The PDK used here is ASAP7 with modified .lib files: the timing, capacitance and power values were changed, while the .lef, .gds and wire RC files are unchanged. All results below are for the modified .lib, and differ from what the original PDK gives.

<file path="src/rtl/lsu_btn_sw_in.sv">
// rtl/lsu_btn_sw_in.sv - memory-mapped slide switch and debounced push button input peripheral
module lsu_btn_sw_in #(
  parameter int unsigned DB_CYCLES = 500000
) (
  input  logic        clk_i,
  input  logic        rst_i,
  input  logic        st_en,
  input  logic [2:0]  datamode,
  input  logic [3:0]  addr,
  input  logic [31:0] data_in,
  input  logic [17:0] sw_i,
  input  logic [3:0]  btn_ni,
  output logic [31:0] data_o,
  output logic        irq_o
);

  localparam int unsigned CW = (DB_CYCLES > 2) ? $clog2(DB_CYCLES) : 1;
  localparam logic [CW-1:0] CNT_MAX = CW'(DB_CYCLES - 1);

  localparam logic [1:0] REG_SW   = 2'd0;
  localparam logic [1:0] REG_BTN  = 2'd1;
  localparam logic [1:0] REG_EDGE = 2'd2;
  localparam logic [1:0] REG_CTRL = 2'd3;

  logic [17:0]   sw_q1, sw_q2;
  logic [3:0]    btn_q1, btn_q2;
  logic [3:0]    btn_s;
  logic [3:0]    btn_db;
  logic [3:0]    btn_edge;
  logic [3:0]    btn_mask;
  logic [CW-1:0] cnt [4];

  logic [3:0]    db_load;
  logic [3:0]    press;
  logic [3:0]    lane_we;
  logic [3:0]    edge_clr;
  logic          mask_we;
  logic [31:0]   rd_word;
  logic [15:0]   rd_half;
  logic [7:0]    rd_byte;
  logic          sext;

  // Two-flop synchronizers; buttons idle high (released) out of reset.
  always_ff @(posedge clk_i) begin
    if (rst_i) begin
      sw_q1  <= '0;
      sw_q2  <= '0;
      btn_q1 <= '1;
      btn_q2 <= '1;
    end else begin
      sw_q1  <= sw_i;
      sw_q2  <= sw_q1;
      btn_q1 <= btn_ni;
      btn_q2 <= btn_q1;
    end
  end

  assign btn_s = ~btn_q2;

  always_comb begin
    db_load = '0;
    press   = '0;
    for (int i = 0; i < 4; i++) begin
      db_load[i] = (btn_s[i] != btn_db[i]) && (cnt[i] == CNT_MAX);
      press[i]   = db_load[i] && btn_s[i];
    end
  end

  // Count stays at 0 while the synchronized level matches the accepted one,
  // so any bounce back restarts the qualification window.
  always_ff @(posedge clk_i) begin
    if (rst_i) begin
      btn_db <= '0;
      for (int i = 0; i < 4; i++) begin
        cnt[i] <= '0;
      end
    end else begin
      for (int i = 0; i < 4; i++) begin
        if (btn_s[i] == btn_db[i]) begin
          cnt[i] <= '0;
        end else if (db_load[i]) begin
          cnt[i]    <= '0;
          btn_db[i] <= btn_s[i];
        end else begin
          cnt[i] <= cnt[i] + CW'(1);
        end
      end
    end
  end

  always_comb begin
    lane_we = 4'b0000;
    case (datamode[1:0])
      2'd0:    lane_we = 4'b0001 << addr[1:0];
      2'd1:    lane_we = addr[1] ? 4'b1100 : 4'b0011;
      default: lane_we = 4'b1111;
    endcase
    if (!st_en) begin
      lane_we = 4'b0000;
    end
  end

  assign edge_clr = (addr[3:2] == REG_EDGE && lane_we[0]) ? data_in[3:0] : 4'b0000;
  assign mask_we  = (addr[3:2] == REG_CTRL) && lane_we[0];

  // A press on the same edge as a write-1-to-clear keeps the flag set.
  always_ff @(posedge clk_i) begin
    if (rst_i) begin
      btn_edge <= '0;
      btn_mask <= '0;
    end else begin
      btn_edge <= (btn_edge & ~edge_clr) | press;
      if (mask_we) begin
        btn_mask <= data_in[3:0];
      end
    end
  end

  always_comb begin
    rd_word = '0;
    case (addr[3:2])
      REG_SW:   rd_word = {14'b0, sw_q2};
      REG_BTN:  rd_word = {28'b0, btn_db};
      REG_EDGE: rd_word = {28'b0, btn_edge};
      REG_CTRL: rd_word = {28'b0, btn_mask};
      default:  rd_word = '0;
    endcase
  end

  always_comb begin
    rd_half = addr[1] ? rd_word[31:16] : rd_word[15:0];
    rd_byte = rd_word[7:0];
    case (addr[1:0])
      2'd0:    rd_byte = rd_word[7:0];
      2'd1:    rd_byte = rd_word[15:8];
      2'd2:    rd_byte = rd_word[23:16];
      default: rd_byte = rd_word[31:24];
    endcase
  end

  assign sext = ~datamode[2];

  always_comb begin
    data_o = rd_word;
    case (datamode[1:0])
      2'd0:    data_o = {{24{sext & rd_byte[7]}}, rd_byte};
      2'd1:    data_o = {{16{sext & rd_half[15]}}, rd_half};
      default: data_o = rd_word;
    endcase
  end

  assign irq_o = |(btn_edge & btn_mask);

endmodule

</file>
<file path="config.mk">
export PLATFORM = asap7
export DESIGN_NAME = lsu_btn_sw_in
export DESIGN_NICKNAME = d
export VERILOG_FILES = /design/src/rtl/lsu_btn_sw_in.sv
export SDC_FILE = /design/constraint.sdc
export NUM_CORES = 1
export LEC_CHECK = 0
export BUFFER_PORTS_ARGS = -buffer_cell BUFx4_ASAP7_75t_R
export CAP_MARGIN = 5
export CELL_PAD_IN_SITES_DETAIL_PLACEMENT = 0
export CELL_PAD_IN_SITES_GLOBAL_PLACEMENT = 1
export CORE_UTILIZATION = 25
export CORNER = WC
export CTS_CLUSTER_DIAMETER = 30
export DETAILED_ROUTE_END_ITERATION = 16
export GPL_ROUTABILITY_DRIVEN = 0
export PLACE_DENSITY = 0.51
export SYNTH_ARGS = -nofsm -noshare
export SYNTH_HDL_FRONTEND = slang
export SYNTH_SLANG_ARGS = --single-unit
export WC_NLDM_LIB_FILES = /design/modified/asap7sc7p5t_AO_RVT_SS_nldm_211120.lib /design/modified/asap7sc7p5t_INVBUF_RVT_SS_nldm_220122.lib /design/modified/asap7sc7p5t_OA_RVT_SS_nldm_211120.lib /design/modified/asap7sc7p5t_SIMPLE_RVT_SS_nldm_211120.lib /design/modified/asap7sc7p5t_SEQ_RVT_SS_nldm_220123.lib
</file>
<file path="constraint.sdc">
# times in ps, capacitances in fF
create_clock -name clk_i -period 720 [get_ports clk_i]
set_clock_uncertainty 15 [all_clocks]
set_input_delay 144 -clock clk_i [delete_from_list [all_inputs] [get_ports clk_i]]
set_output_delay 144 -clock clk_i [all_outputs]
set_load 0.5 [all_outputs]
</file>
<file path="asap7_excerpts/config.mk">
# Excerpt of asap7/config.mk
# A value set with ?= is a default, which the design's own settings replace.
export DONT_USE_CELLS          = *x1p*_ASAP7* *xp*_ASAP7*
export DONT_USE_CELLS          += SDF* ICG*
export PLACE_DENSITY ?= 0.60
export MIN_ROUTING_LAYER       ?= M2
export MIN_CLK_ROUTING_LAYER   ?= M4
export MAX_ROUTING_LAYER       ?= M7
</file>
<file path="asap7_excerpts/tech.lef">
# Excerpt of asap7/lef/asap7_tech_1x_201209.lef
LAYER M1
  TYPE ROUTING ;
  DIRECTION VERTICAL ;
  PITCH 0.036 ;
  WIDTH 0.018 ;
END M1
LAYER M2
  TYPE ROUTING ;
  DIRECTION HORIZONTAL ;
  WIDTH 0.018 ;
  PITCH 0.045 0.036 ;
END M2
LAYER M3
  TYPE ROUTING ;
  DIRECTION VERTICAL ;
  PITCH 0.036 ;
  WIDTH 0.018 ;
END M3
LAYER M4
  TYPE ROUTING ;
  DIRECTION HORIZONTAL ;
  PITCH 0.048 ;
  WIDTH 0.024 ;
END M4
LAYER M5
  TYPE ROUTING ;
  DIRECTION VERTICAL ;
  PITCH 0.048 ;
  WIDTH 0.024 ;
END M5
LAYER M6
  TYPE ROUTING ;
  DIRECTION HORIZONTAL ;
  PITCH 0.064 ;
  WIDTH 0.032 ;
END M6
LAYER M7
  TYPE ROUTING ;
  DIRECTION VERTICAL ;
  PITCH 0.064 ;
  WIDTH 0.032 ;
  TYPE ROUTING ;
  DIRECTION VERTICAL ;
END M7
# Excerpt of asap7/lef/asap7sc7p5t_28_R_1x_220121a.lef
SITE asap7sc7p5t
  CLASS CORE ;
  SIZE 0.054 BY 0.270 ;
END asap7sc7p5t
</file>
<file path="asap7_excerpts/setRC.tcl">
# Excerpt of asap7/setRC.tcl
# kohm/um and fF/um, for estimates until the routed wires are extracted.
set_layer_rc -layer M2 -resistance 4.62311E-02 -capacitance 1.84542E-01
set_layer_rc -layer M3 -resistance 3.63251E-02 -capacitance 1.53955E-01
set_layer_rc -layer M4 -resistance 2.03083E-02 -capacitance 1.89434E-01
set_layer_rc -layer M5 -resistance 1.93005E-02 -capacitance 1.71593E-01
set_layer_rc -layer M6 -resistance 1.18619E-02 -capacitance 1.76146E-01
set_layer_rc -layer M7 -resistance 1.25311E-02 -capacitance 1.47030E-01
set_wire_rc -signal -resistance 3.23151E-02 -capacitance 1.73323E-01
set_wire_rc -clock -resistance 5.13971E-02 -capacitance 1.44549E-01
</file>
<file path="asap7_excerpts/modified/cells.lib">
/* modified .lib: these are not the original PDK's values */
/* An excerpt, not the whole library; the values are the modified ones that the flow read. It holds,
   for a selection of cell families, the type with the most instances after synthesis of the first
   run. It also covers part of the worst setup path after layout of the first run. Delay tables are
   given for some arcs of that path, cut to the rows and columns near its slews and loads. Where
   several tables fit an arc's edges, the slowest sets its delay; tables that set no delay on this
   path are left out. The other tables are samples, cut to their first index points. All files have
   the units and conditions of the first. Everything else is left out. */
/* /design/modified/asap7sc7p5t_AO_RVT_SS_nldm_211120.lib (modified) */
library (asap7sc7p5t_AO_RVT_SS_nldm_211120) {
  delay_model : table_lookup;
  capacitive_load_unit (1,ff);
  leakage_power_unit : "1pW";
  time_unit : "1ps";
  voltage_unit : "1V";
  nom_voltage : 0.63;
  lu_table_template (delay_template_7x7_x1) {
    variable_1 : input_net_transition;
    variable_2 : total_output_net_capacitance;
  }
  cell (AO21x1_ASAP7_75t_R) {
    area : 0.08748;
    leakage_power () {
      value : 2090.2;
    }
    pin (Y) {
      direction : output;
      function : "(A1 * A2) + (B)";
      timing () {
        related_pin : "A1";
        timing_sense : positive_unate;
        timing_type : combinational;
        cell_fall (delay_template_7x7_x1) {
          index_1 ("20, 40");
          index_2 ("2.88, 5.76, 11.52");
          values ( \
            "44.1813, 57.954, 84.6516", \
            "49.9052, 63.7238, 90.4129" \
          );
        }
      }
      timing () {
        related_pin : "B";
        timing_sense : positive_unate;
        timing_type : combinational;
        when : "(!A1 * A2)";
        cell_fall (delay_template_7x7_x1) {
          index_1 ("5, 10, 20");
          index_2 ("1.44, 2.88");
          values ( \
            "34.132, 41.6692", \
            "35.3192, 42.8562", \
            "37.5571, 45.0942" \
          );
        }
      }
    }
    pin (A1) {
      direction : input;
      capacitance : 0.565957;
    }
    pin (A2) {
      direction : input;
      capacitance : 0.581077;
    }
    pin (B) {
      direction : input;
      capacitance : 0.582055;
    }
  }
}
/* /design/modified/asap7sc7p5t_INVBUF_RVT_SS_nldm_220122.lib (modified) */
library (asap7sc7p5t_INVBUF_RVT_SS_nldm_211120) {
  lu_table_template (delay_template_7x7_x1) {
    variable_1 : input_net_transition;
    variable_2 : total_output_net_capacitance;
  }
  cell (BUFx2_ASAP7_75t_R) {
    area : 0.0729;
    leakage_power () {
      value : 2376.23;
    }
    pin (Y) {
      direction : output;
      function : "A";
    }
    pin (A) {
      direction : input;
      capacitance : 0.704035;
    }
  }
  cell (BUFx4_ASAP7_75t_R) {
    area : 0.10206;
    pin (Y) {
      direction : output;
      function : "A";
      timing () {
        related_pin : "A";
        timing_sense : positive_unate;
        timing_type : combinational;
        cell_rise (delay_template_7x7_x1) {
          index_1 ("40, 80, 160");
          index_2 ("2.88, 5.76, 11.52");
          values ( \
            "45.6281, 51.4505, 61.5335", \
            "58.6116, 64.5577, 74.6487", \
            "76.7692, 83.1714, 93.4961" \
          );
        }
      }
    }
    pin (A) {
      direction : input;
      capacitance : 0.710825;
    }
  }
  cell (INVx1_ASAP7_75t_R) {
    area : 0.04374;
    leakage_power () {
      value : 1343.6;
    }
    pin (Y) {
      direction : output;
      function : "!A";
      timing () {
        related_pin : "A";
        timing_sense : negative_unate;
        timing_type : combinational;
        cell_rise (delay_template_7x7_x1) {
          index_1 ("40, 80, 160");
          index_2 ("5.76, 11.52, 23.04");
          values ( \
            "39.2962, 65.3323, 117.419", \
            "50.0823, 76.1993, 128.122", \
            "68.3168, 97.8699, 149.976" \
          );
        }
      }
    }
    pin (A) {
      direction : input;
      capacitance : 0.758183;
    }
  }
}
/* /design/modified/asap7sc7p5t_OA_RVT_SS_nldm_211120.lib (modified) */
library (asap7sc7p5t_OA_RVT_SS_nldm_211120) {
  lu_table_template (delay_template_7x7_x1) {
    variable_1 : input_net_transition;
    variable_2 : total_output_net_capacitance;
  }
  cell (OAI21x1_ASAP7_75t_R) {
    area : 0.11664;
    leakage_power () {
      value : 3512.95;
    }
    pin (Y) {
      direction : output;
      function : "(!A1 * !A2) + (!B)";
      timing () {
        related_pin : "A1";
        timing_sense : negative_unate;
        timing_type : combinational;
        cell_rise (delay_template_7x7_x1) {
          index_1 ("5, 10, 20");
          index_2 ("0.72, 1.44");
          values ( \
            "15.2632, 19.9862", \
            "16.6881, 21.3887", \
            "19.7439, 24.4562" \
          );
        }
      }
    }
    pin (A1) {
      direction : input;
      capacitance : 1.27502;
    }
    pin (A2) {
      direction : input;
      capacitance : 1.08422;
    }
    pin (B) {
      direction : input;
      capacitance : 1.44777;
    }
  }
}
/* /design/modified/asap7sc7p5t_SIMPLE_RVT_SS_nldm_211120.lib (modified) */
library (asap7sc7p5t_SIMPLE_RVT_SS_nldm_211120) {
  lu_table_template (delay_template_7x7_x1) {
    variable_1 : input_net_transition;
    variable_2 : total_output_net_capacitance;
  }
  power_lut_template (power_template_7x7_x1) {
    variable_1 : input_transition_time;
    variable_2 : total_output_net_capacitance;
  }
  cell (AND2x2_ASAP7_75t_R) {
    area : 0.08748;
    pin (Y) {
      direction : output;
      function : "(A * B)";
      timing () {
        related_pin : "A";
        timing_sense : positive_unate;
        timing_type : combinational;
        cell_fall (delay_template_7x7_x1) {
          index_1 ("40, 80, 160");
          index_2 ("1.44, 2.88");
          values ( \
            "38.5034, 42.8111", \
            "49.5406, 54.062", \
            "64.3831, 69.3464" \
          );
        }
      }
    }
    pin (A) {
      direction : input;
      capacitance : 0.492246;
    }
    pin (B) {
      direction : input;
      capacitance : 0.539427;
    }
  }
  cell (AND3x1_ASAP7_75t_R) {
    area : 0.08748;
    leakage_power () {
      value : 1568.11;
    }
    pin (Y) {
      direction : output;
      function : "(A * B * C)";
      internal_power () {
        related_pin : "C";
        rise_power (power_template_7x7_x1) {
          index_1 ("5, 10");
          index_2 ("0.72, 1.44, 2.88");
          values ( \
            "0.050078, 0.0519389, 0.0538524", \
            "0.0488829, 0.0507025, 0.052614" \
          );
        }
      }
    }
    pin (A) {
      direction : input;
      capacitance : 0.603535;
    }
    pin (B) {
      direction : input;
      capacitance : 0.562246;
    }
    pin (C) {
      direction : input;
      capacitance : 0.561377;
    }
  }
  cell (NAND2x1_ASAP7_75t_R) {
    area : 0.08748;
    leakage_power () {
      value : 1305.47;
    }
    pin (Y) {
      direction : output;
      function : "(!A) + (!B)";
      timing () {
        related_pin : "A";
        timing_sense : negative_unate;
        timing_type : combinational;
        cell_rise (delay_template_7x7_x1) {
          index_1 ("5, 10, 20");
          index_2 ("0.72, 1.44, 2.88");
          values ( \
            "12.2279, 16.1052, 23.6965", \
            "13.5711, 17.4817, 25.1044", \
            "16.461, 20.3478, 27.9708" \
          );
        }
      }
      internal_power () {
        related_pin : "B";
        rise_power (power_template_7x7_x1) {
          index_1 ("5, 10, 20");
          index_2 ("0.72, 1.44, 2.88");
          values ( \
            "0.0913521, 0.0942094, 0.096288", \
            "0.0876002, 0.091178, 0.093656", \
            "0.0846868, 0.0866167, 0.0902293" \
          );
        }
      }
    }
    pin (A) {
      direction : input;
      capacitance : 1.05438;
    }
    pin (B) {
      direction : input;
      capacitance : 1.05387;
    }
  }
  cell (NOR2x1_ASAP7_75t_R) {
    area : 0.08748;
    leakage_power () {
      value : 1352.53;
    }
    pin (Y) {
      direction : output;
      function : "(!A * !B)";
      timing () {
        related_pin : "A";
        timing_sense : negative_unate;
        timing_type : combinational;
        cell_rise (delay_template_7x7_x1) {
          index_1 ("5, 10");
          index_2 ("0.72, 1.44");
          values ( \
            "11.853, 15.8056", \
            "13.2403, 17.2222" \
          );
        }
      }
    }
    pin (A) {
      direction : input;
      capacitance : 1.33509;
    }
    pin (B) {
      direction : input;
      capacitance : 1.35703;
    }
  }
  cell (OR3x1_ASAP7_75t_R) {
    area : 0.08748;
    leakage_power () {
      value : 2367.43;
    }
    pin (Y) {
      direction : output;
      function : "(A) + (B) + (C)";
      timing () {
        related_pin : "B";
        timing_sense : positive_unate;
        timing_type : combinational;
        cell_fall (delay_template_7x7_x1) {
          index_1 ("20, 40");
          index_2 ("0.72, 1.44");
          values ( \
            "36.9517, 41.4229", \
            "40.4772, 44.9602" \
          );
        }
      }
    }
    pin (A) {
      direction : input;
      capacitance : 0.807293;
    }
    pin (B) {
      direction : input;
      capacitance : 0.751027;
    }
    pin (C) {
      direction : input;
      capacitance : 0.751793;
    }
  }
  cell (XOR2x2_ASAP7_75t_R) {
    area : 0.16038;
    leakage_power () {
      value : 5562.69;
    }
    pin (Y) {
      direction : output;
      function : "(A * !B) + (!A * B)";
      timing () {
        related_pin : "A";
        timing_sense : positive_unate;
        timing_type : combinational;
        when : "!B";
        cell_rise (delay_template_7x7_x1) {
          index_1 ("5, 10, 20");
          index_2 ("1.44, 2.88, 5.76");
          values ( \
            "35.6363, 42.2231, 53.5721", \
            "37.2076, 43.7803, 55.1213", \
            "39.9145, 46.487, 57.8097" \
          );
        }
      }
    }
    pin (A) {
      direction : input;
      capacitance : 0.999761;
    }
    pin (B) {
      direction : input;
      capacitance : 1.06336;
    }
  }
}
/* /design/modified/asap7sc7p5t_SEQ_RVT_SS_nldm_220123.lib (modified) */
library (asap7sc7p5t_SEQ_RVT_SS_nldm_220123) {
  lu_table_template (delay_template_7x7) {
    variable_1 : input_net_transition;
    variable_2 : total_output_net_capacitance;
  }
  power_lut_template (passive_power_template_7x1) {
    variable_1 : input_transition_time;
  }
  cell (DFFHQNx1_ASAP7_75t_R) {
    area : 0.2916;
    leakage_power () {
      value : 4753.84;
    }
    pin (QN) {
      direction : output;
      function : "IQN";
      timing () {
        related_pin : "CLK";
        timing_sense : non_unate;
        timing_type : rising_edge;
        cell_fall (delay_template_7x7) {
          index_1 ("10, 20, 40, 80");
          index_2 ("1.44, 2.88, 5.76, 11.52");
          values ( \
            "72.7353, 84.779, 102.3, 130.999", \
            "76.0646, 88.0996, 105.628, 134.276", \
            "82.346, 94.3837, 111.915, 140.615", \
            "92.126, 104.159, 121.688, 150.398" \
          );
        }
      }
    }
    pin (CLK) {
      direction : input;
      capacitance : 0.602961;
      internal_power () {
        when : "(!D * !QN)";
        fall_power (passive_power_template_7x1) {
          index_1 ("5, 10");
          values ( \
            "0.487406, 0.485135" \
          );
        }
      }
    }
    pin (D) {
      direction : input;
      capacitance : 0.70838;
    }
    ff (IQN,IQNN) {
      clocked_on : "CLK";
      next_state : "!D";
    }
  }
}
</file>
The following results are with the modified .lib, not the original.
# Use of the excerpt's cells after synthesis of the first run
[synth_cells_by_type]
columns = ["cell_type", "n", "total_area_um2"]
rows = [
  ["DFFHQNx1", 132, 38.491],
  ["NAND2x1", 59, 5.161],
  ["AND3x1", 58, 5.074],
  ["AND2x2", 42, 3.674],
  ["OR3x1", 37, 3.237],
  ["INVx1", 37, 1.618],
  ["BUFx2", 29, 2.114],
  ["OAI21x1", 25, 2.916],
  ["NOR2x1", 24, 2.100],
  ["XOR2x2", 17, 2.726],
  ["AO21x1", 11, 0.962],
  ["other types (20)", 113, 13.093],
  ["total", 584, 81.167],
]

# Cell delays on the worst setup path of the routed design of the first run
# Extracted parasitics: loads include the wires, and delays are computed at the effective capacitance, not at the whole load.
[layout_launch]
path_kind = "flip-flop to output port"
launch_clk_at_ps = 138.1
[layout_arcs]
columns = ["cell_type", "arc", "edge_in_out", "input_wire_delay_ps", "in_slew_ps", "output_load_fF", "arc_delay_ps", "out_arrival_ps"]
rows = [
  ["DFFHQNx1", "CLK to QN", "rise to fall", 0.0, 27.4, 3.29, 92.8, 230.8],
  ["AND2x2", "A to Y", "fall to fall", 0.3, 55.0, 0.64, 40.2, 271.4],
  ["AO21x1", "B to Y", "fall to fall", 0.0, 11.6, 2.09, 39.0, 310.4],
  ["OR3x1", "B to Y", "fall to fall", 0.1, 27.9, 1.39, 42.5, 353.0],
  ["AO21x1", "A1 to Y", "fall to fall", 0.1, 20.9, 4.13, 50.1, 403.2],
  ["INVx1", "A to Y", "fall to rise", 0.3, 47.9, 11.00, 63.8, 467.3],
  ["BUFx4", "A to Y", "rise to rise", 2.5, 121.1, 0.80, 63.5, 533.3],
]
[layout_path_end]
t_arrival_ps = 533.4
required_ps = 561.0
slack_ps = 27.6

The following results are with the modified .lib, not the original.
==> summary.txt, run 1 <==
STA
  – Post-layout minimum cycle time: 692 ps
  – Setup total negative slack: 0 ps
  – Max Clock Freq: 1.44 GHz
  – Max-Slew Margin vs Limit: 24.6%
  – Final count of hold timing violations: 0
  – Worst Tran Pin Value: 241 ps
  – RSZ-0062 raised after global routing: false
  – Endpoints failing setup: 0
  – Final-report max-slew violation count: 0
  – Final period util: 96.2%

Die
  – Initial Util: 25.3%
  – Die area: 401 um2
  – Die height: 20.0 um
  – Row count: 66
  – Chip Width: 20.0 um
  – Core area: 320 um2
  – I/O Pins: 97

Layout
  – Storage element area: 38.5 um2
  – Layout filler cell count: 1411
  – Finished Core Util: 30.1%
  – Fin nets: 709
  – Share of layout cells above drive strength 1: 33.6%
  – Design area: 96.3 um2
  – Leading cell type in the layout, fill and taps excluded: DFFHQNx1
  – Most frequent cells in the layout: DFFHQNx1, BUFx4, NAND2x1, AND3x1, AND2x2
  – Area grow syn2layout: 18.6%
  – Ant. Diodes: 0
  – Multi-input logic area: 38.6 um2

Worst hold path
  – HP Class: primary input to flop
  – Hold_sp: sw_i[11]

Clock network
  – CTS HTree Levels: 4
  – Num CTS Buffers: 17
  – # hold bufs at CTS: 0
  – Worst-Skew Late Latency: 140 ps
  – Post-CTS Resized: 0
  – Root buffer cell: BUFx4
  – CTS Buffer Depth: 2
  – Setup Buffers After CTS: 0
  – Clk slew on worst S/H paths: 28 ps
  – CTS tree: built
  – Sink Count: 132

Detailed routing
  – 1st-iter DRT viols: 86
  – Average wire per standard cell: 1.82 um
  – Drt drc: 0
  – Via-to-Cell Ratio: 6.25
  – Vias: 4936
  – Post-route ant nets: 0
  – Final wirelength: 1440 um
  – Initial DRT Pass Iterations: 4

Global route
  – GRT busiest layer: M2
  – GR Overflow Total: 0
  – Largest net degree at the start of global routing: 26
  – GRT Total Usage: 4.53%
  – M2 usage: 9.36%
  – GRT M3 Usage: 9.28%
  – First-pass GRT wire length: 2330 um
  – Number of global-route vias before repair: 5000
  – M4 Usage GRT: 1.51%

Synth
  – Avg Inst Size Synth: 0.139 um2
  – Ys Warns: 1
  – Cells after synthesis: 584
  – Synth unique cells: 31
  – Sequential share of the synthesized area: 47.4%
  – Synth Net Count: 648
  – Seq cells post-synth: 132
  – Netlist Area Pre-Place: 81.2 um2

Worst setup path
  – Endpoint type of the worst setup path: primary output
  – CP max FO: 14
  – R2r setup slk: 220 ps
  – Critical Path RT: 561 ps
  – Critical path type: flop to primary output
  – RR Startpoint: cnt[1][0]$_SDFF_PN0_
  – Startpoint types: flop
  – Setup crit start: sw_q2[15]$_SDFF_PP0_
  – Worst path arrival time: 533 ps

Power
  – Cell area power density: 4010 nW/um2
  – Peak VDD IR: 1640 uV
  – Leakage: 1850 nW

Run
  – Max-cap violations: 0

Placed design
  – PortBufs: 68
  – Placed instance area: 90.0 um2
  – Dpl hpwl: 1090 um

Outcome
  – Status: completed
final timing paths:
check        cells after the start                    end
max                              6             data_o[24]
min                              2   sw_q1[11]$_SDFF_PP0_
max reg2reg                      5  cnt[1][12]$_SDFF_PN0_
min reg2reg                      1   btn_q2[0]$_SDFF_PP1_
area by class of cell:
| type | count | area share, % |
|---|---|---|
| multi-input cells | 383 | 40.1 |
| flip-flops and latches | 132 | 40.0 |
| repair buffers | 74 | 7.66 |
| clock buffers | 24 | 5.10 |
| well taps | 132 | 4.00 |
| inverters | 37 | 1.68 |
| clock inverters | 8 | 1.48 |
power breakdown:
part / internal [W] / switching, W / leakage (nW)
clock network: 0.0000827 / 0.0000956 / 154
registers: 0.000187 / 0.00000246 / 525
logic: 0.00000684 / 0.00000927 / 1180
total: 0.000277 / 0.000107 / 1850
cells by family (layout without fill, tap and decap cells):
family / Yosys count / count (layout) / share of synthesized area [%]
buffers and inverters: 69 / 143 / 4.99
and+or+nand+nor: 286 / 286 / 32.1
xor gates and xnor gates: 24 / 24 / 4.74
DFF: 132 / 132 / 47.4
AOI/OAI and AO/OA: 73 / 73 / 10.7
stage by stage:
stage	instances	total power (W)	setup slack, ps	hold WS (ps)
final	790	0.000386	27.6	29.0
after detailed placement	758	0.000214	39.7	47.0
after CTS	790	0.000390	19.0	23.8
after global routing	790	0.000396	0.0222	17.0
after global placement	758	0.000214	44.5	47.7
after floorplan	584	0.000208	64.8	46.6
layer usage:
layer / routed length, um / vias up / part of all wire [%]
M4: 58 / 64 / 4.0
M3: 731 / 146 / 51
M5: 60 / 0 / 4.2
M6: 0 / 0 / 0
M2: 590 / 2621 / 41
M7: 0 / - / 0
M1: - / 2105 / -
critical path: stages (launching register included):
cell and delay, ps:
DFFHQNx1 93, AND2x2 40, AO21x1 39, OR3x1 43, AO21x1 50, INVx1 64, BUFx4 63
cell usage after synthesis:
cell | instances | share of area (%)
AND2x2 | 42 | 4.5
AND2x4 | 1 | 0.18
AND3x1 | 58 | 6.3
AND4x1 | 6 | 0.75
AND5x1 | 3 | 0.43
AO21x1 | 11 | 1.2
AO221x1 | 1 | 0.18
AOI211x1 | 4 | 0.86
AOI21x1 | 3 | 0.43
BUFx2 | 29 | 2.6
BUFx3 | 2 | 0.22
BUFx6f | 1 | 0.18
DFFHQNx1 | 132 | 47
INVx1 | 37 | 2.0
NAND2x1 | 59 | 6.4
NOR2x1 | 24 | 2.6
NOR3x1 | 2 | 0.40
OA211x2 | 13 | 1.9
OA21x2 | 5 | 0.63
OA22x2 | 2 | 0.36
OAI21x1 | 25 | 3.6
OAI22x1 | 9 | 1.6
OR2x2 | 24 | 2.6
OR2x4 | 2 | 0.29
OR3x1 | 37 | 4.0
OR4x1 | 15 | 1.9
OR4x2 | 1 | 0.14
OR5x1 | 11 | 1.6
OR5x2 | 1 | 0.16
XNOR2x2 | 7 | 1.4
XOR2x2 | 17 | 3.4
state kept, by name, summed over array words and instances (netlist names):
name,count
cnt,76
btn_db,4
btn_q1,4
sw_q1,18
btn_mask,4
btn_edge,4
sw_q2,18
btn_q2,4
Power figures use the tool's default switching activity.
==> inputs of run 2 (changes only) <==
--- a/config.mk
+++ b/config.mk
@@ -15,6 +15,7 @@
 export DETAILED_ROUTE_END_ITERATION = 16
 export GPL_ROUTABILITY_DRIVEN = 0
 export PLACE_DENSITY = 0.51
+export REMOVE_ABC_BUFFERS = 1
 export SYNTH_ARGS = -nofsm -noshare
 export SYNTH_HDL_FRONTEND = slang
 export SYNTH_SLANG_ARGS = --single-unit
==> constraint.sdc (replaced) <==
# times in ps, capacitances in fF
create_clock -name clk_i -period 819 [get_ports clk_i]
set_clock_uncertainty 15 [all_clocks]
set_input_delay 163.8 -clock clk_i [delete_from_list [all_inputs] [get_ports clk_i]]
set_output_delay 163.8 -clock clk_i [all_outputs]
set_load 0.5 [all_outputs]
The following results are with the modified .lib, not the original.
==> run 2 against run 1 <==
  * Non-clock buffer count shrank 3
  * Critical path depth grew 1
  * Total power shrank 11%
  * Sequential power shrank 12%
  * Final area shrank 0.50%
  * Combinational power shrank 13%
  * Sequential cell count is the same
  * Via count shrank 0.34%
  * Largest power group unchanged
  * Worst setup slack gained 71 ps
  * Clock-buffer cell count grew 1
==> summary.txt, run 2 (synthesis gave the netlist of run 1 again) <==
Outcome
  – Status: completed

Run
  – Max-cap violations: 0

Global route
  – Largest net degree at the start of global routing: 35
  – Number of global-route vias before repair: 4831
  – GRT Total Usage: 4.46%
  – First-pass GRT wire length: 2320 um
  – GR Overflow Total: 0

Layout
  – Area grow syn2layout: 18.1%
  – Most frequent cells in the layout: DFFHQNx1, BUFx4, NAND2x1, AND3x1, AND2x2
  – Share of layout cells above drive strength 1: 33.3%
  – Fin nets: 706
  – Layout Cells excl Fill: 787
  – Largest register FFs: 76
  – Layout filler cell count: 1404
  – Leading cell type in the layout, fill and taps excluded: DFFHQNx1
  – Ant. Diodes: 0
  – Biggest register: cnt
  – Largest registers: cnt x76, sw_q1 x18, sw_q2 x18

Clock network
  – Setup Buffers After CTS: 0
  – Num CTS Buffers: 17
  – Worst-Skew Late Latency: 142 ps
  – Root buffer cell: BUFx4
  – Sink Count: 132
  – # hold bufs at CTS: 0
  – CTS HTree Levels: 4
  – Clk slew on worst S/H paths: 27 ps
  – CTS Buffer Depth: 2
  – CTS tree: built
  – Post-CTS Resized: 0

Worst setup path
  – CP Cell Sequence: BUFx4 > OR3x1 > OR3x1 > OR3x1 > AO21x1 > INVx1 > BUFx4
  – Slowest stage cell, crit path: INVx1
  – Critical path type: primary input to primary output
  – CP max FO: 14
  – Most frequent cell on the critical path: OR3x1
  – CP max stage delay: 63 ps
  – Critical Path RT: 640 ps
  – Worst path arrival time: 542 ps
  – RR Endpoint: cnt[1][12]$_SDFF_PN0_
  – Endpoint type of the worst setup path: primary output
  – RR Startpoint: cnt[1][0]$_SDFF_PN0_
  – Reg2reg path depth: 5
  – R2r setup slk: 321 ps
  – Startpoint types: primary input

STA
  – Worst Tran Pin Value: 194 ps
  – Endpoints failing setup: 0
  – Final count of hold timing violations: 0
  – Post-layout minimum cycle time: 720 ps
  – Final-report max-slew violation count: 0
  – Max-Slew Margin vs Limit: 39.5%
  – Setup total negative slack: 0 ps
  – Final WS setup: 98.7 ps
  – Max Clock Freq: 1.39 GHz
  – RSZ-0062 raised after global routing: false
  – Final period util: 88.0%

Worst hold path
  – Hold Path Cell Cnt: 1
  – HP Class: flop to flop
  – Hold_sp: btn_q1[2]$_SDFF_PP1_
  – Worst Hold End: btn_q2[2]$_SDFF_PP1_

Die
  – Row count: 66
  – Chip Width: 20.0 um
  – Core area: 320 um2
  – I/O Pins: 97
  – Die height: 20.0 um
  – Initial Util: 25.3%
  – Die area: 401 um2

Detailed routing
  – Average wire per standard cell: 1.79 um
  – Final wirelength: 1410 um
  – Drt drc: 0
  – Via-to-Cell Ratio: 6.25
  – Initial DRT Pass Iterations: 3
  – Post-route ant nets: 0
  – Vias: 4919
  – 1st-iter DRT viols: 65

Power
  – Cell area power density: 3570 nW/um2
  – Leakage: 1860 nW
  – Total power: 0.000342 W
  – Peak VDD IR: 1190 uV

Placed design
  – Dpl hpwl: 1030 um
  – PortBufs: 68
  – Placed Cells: 755
  – Pre-CTS setup slack: 96.8 ps
-- run 2: how the worst max path moves through the flow --
stage                     startpoint         end  cells after the start
final                        addr[2]  data_o[23]                      7
after CTS                    addr[2]  data_o[23]                      7
after detailed placement     addr[2]  data_o[23]                      7
after global placement       addr[2]  data_o[31]                      7
after global routing         addr[2]  data_o[21]                      7
after floorplan              addr[1]  data_o[18]                      5
-- run 2: area by class of cell --
type	instances	area, um2	share of cell area (%)
Clock buffer	25	5.13	5.36
Timing Repair Buffer	71	7.16	7.47
Clock inverter	7	0.948	0.989
Sequential cell	132	38.5	40.2
Inverter	37	1.62	1.69
Multi-Input combinational cell	383	38.6	40.3
Tap cell	132	3.85	4.02
-- run 2: where the power goes --
| group | internal [W] | switching (W) | leakage [nW] |
|---|---|---|---|
| logic | 0.00000592 | 0.00000800 | 1170 |
| clock network | 0.0000750 | 0.0000845 | 158 |
| registers | 0.000165 | 0.00000213 | 525 |
| total | 0.000245 | 0.0000946 | 1860 |
-- run 2: routing by layer --
| layer | global-route usage, % | wire [um] | vias up |
|---|---|---|---|
| M1 | - | - | 2099 |
| M2 | 10.5 | 651 | 2627 |
| M3 | 8.00 | 630 | 160 |
| M4 | 1.72 | 77 | 33 |
| M5 | 1.76 | 47 | 0 |
| M6 | 0 | 0 | 0 |
| M7 | 0 | 0 | - |
-- run 2: worst max-delay path: cells and delay by family --
| family | cells | cell delay [ps] |
|---|---|---|
| compound gates | 1 | 50 |
| buf+inv | 3 | 179 |
| simple gates | 3 | 147 |
-- run 2: metrics by stage --
| stage | hold slack, ps | area (um2) | utilization [%] |
|---|---|---|---|
| after floorplan | 46.6 | 78.7 | - |
| after global placement | 47.0 | 89.7 | 28.0 |
| after detailed placement | 47.0 | 89.7 | 28.0 |
| after CTS | 39.8 | 95.8 | 29.9 |
| after global routing | 39.0 | 95.8 | 29.9 |
| final | 39.1 | 95.8 | 29.9 |
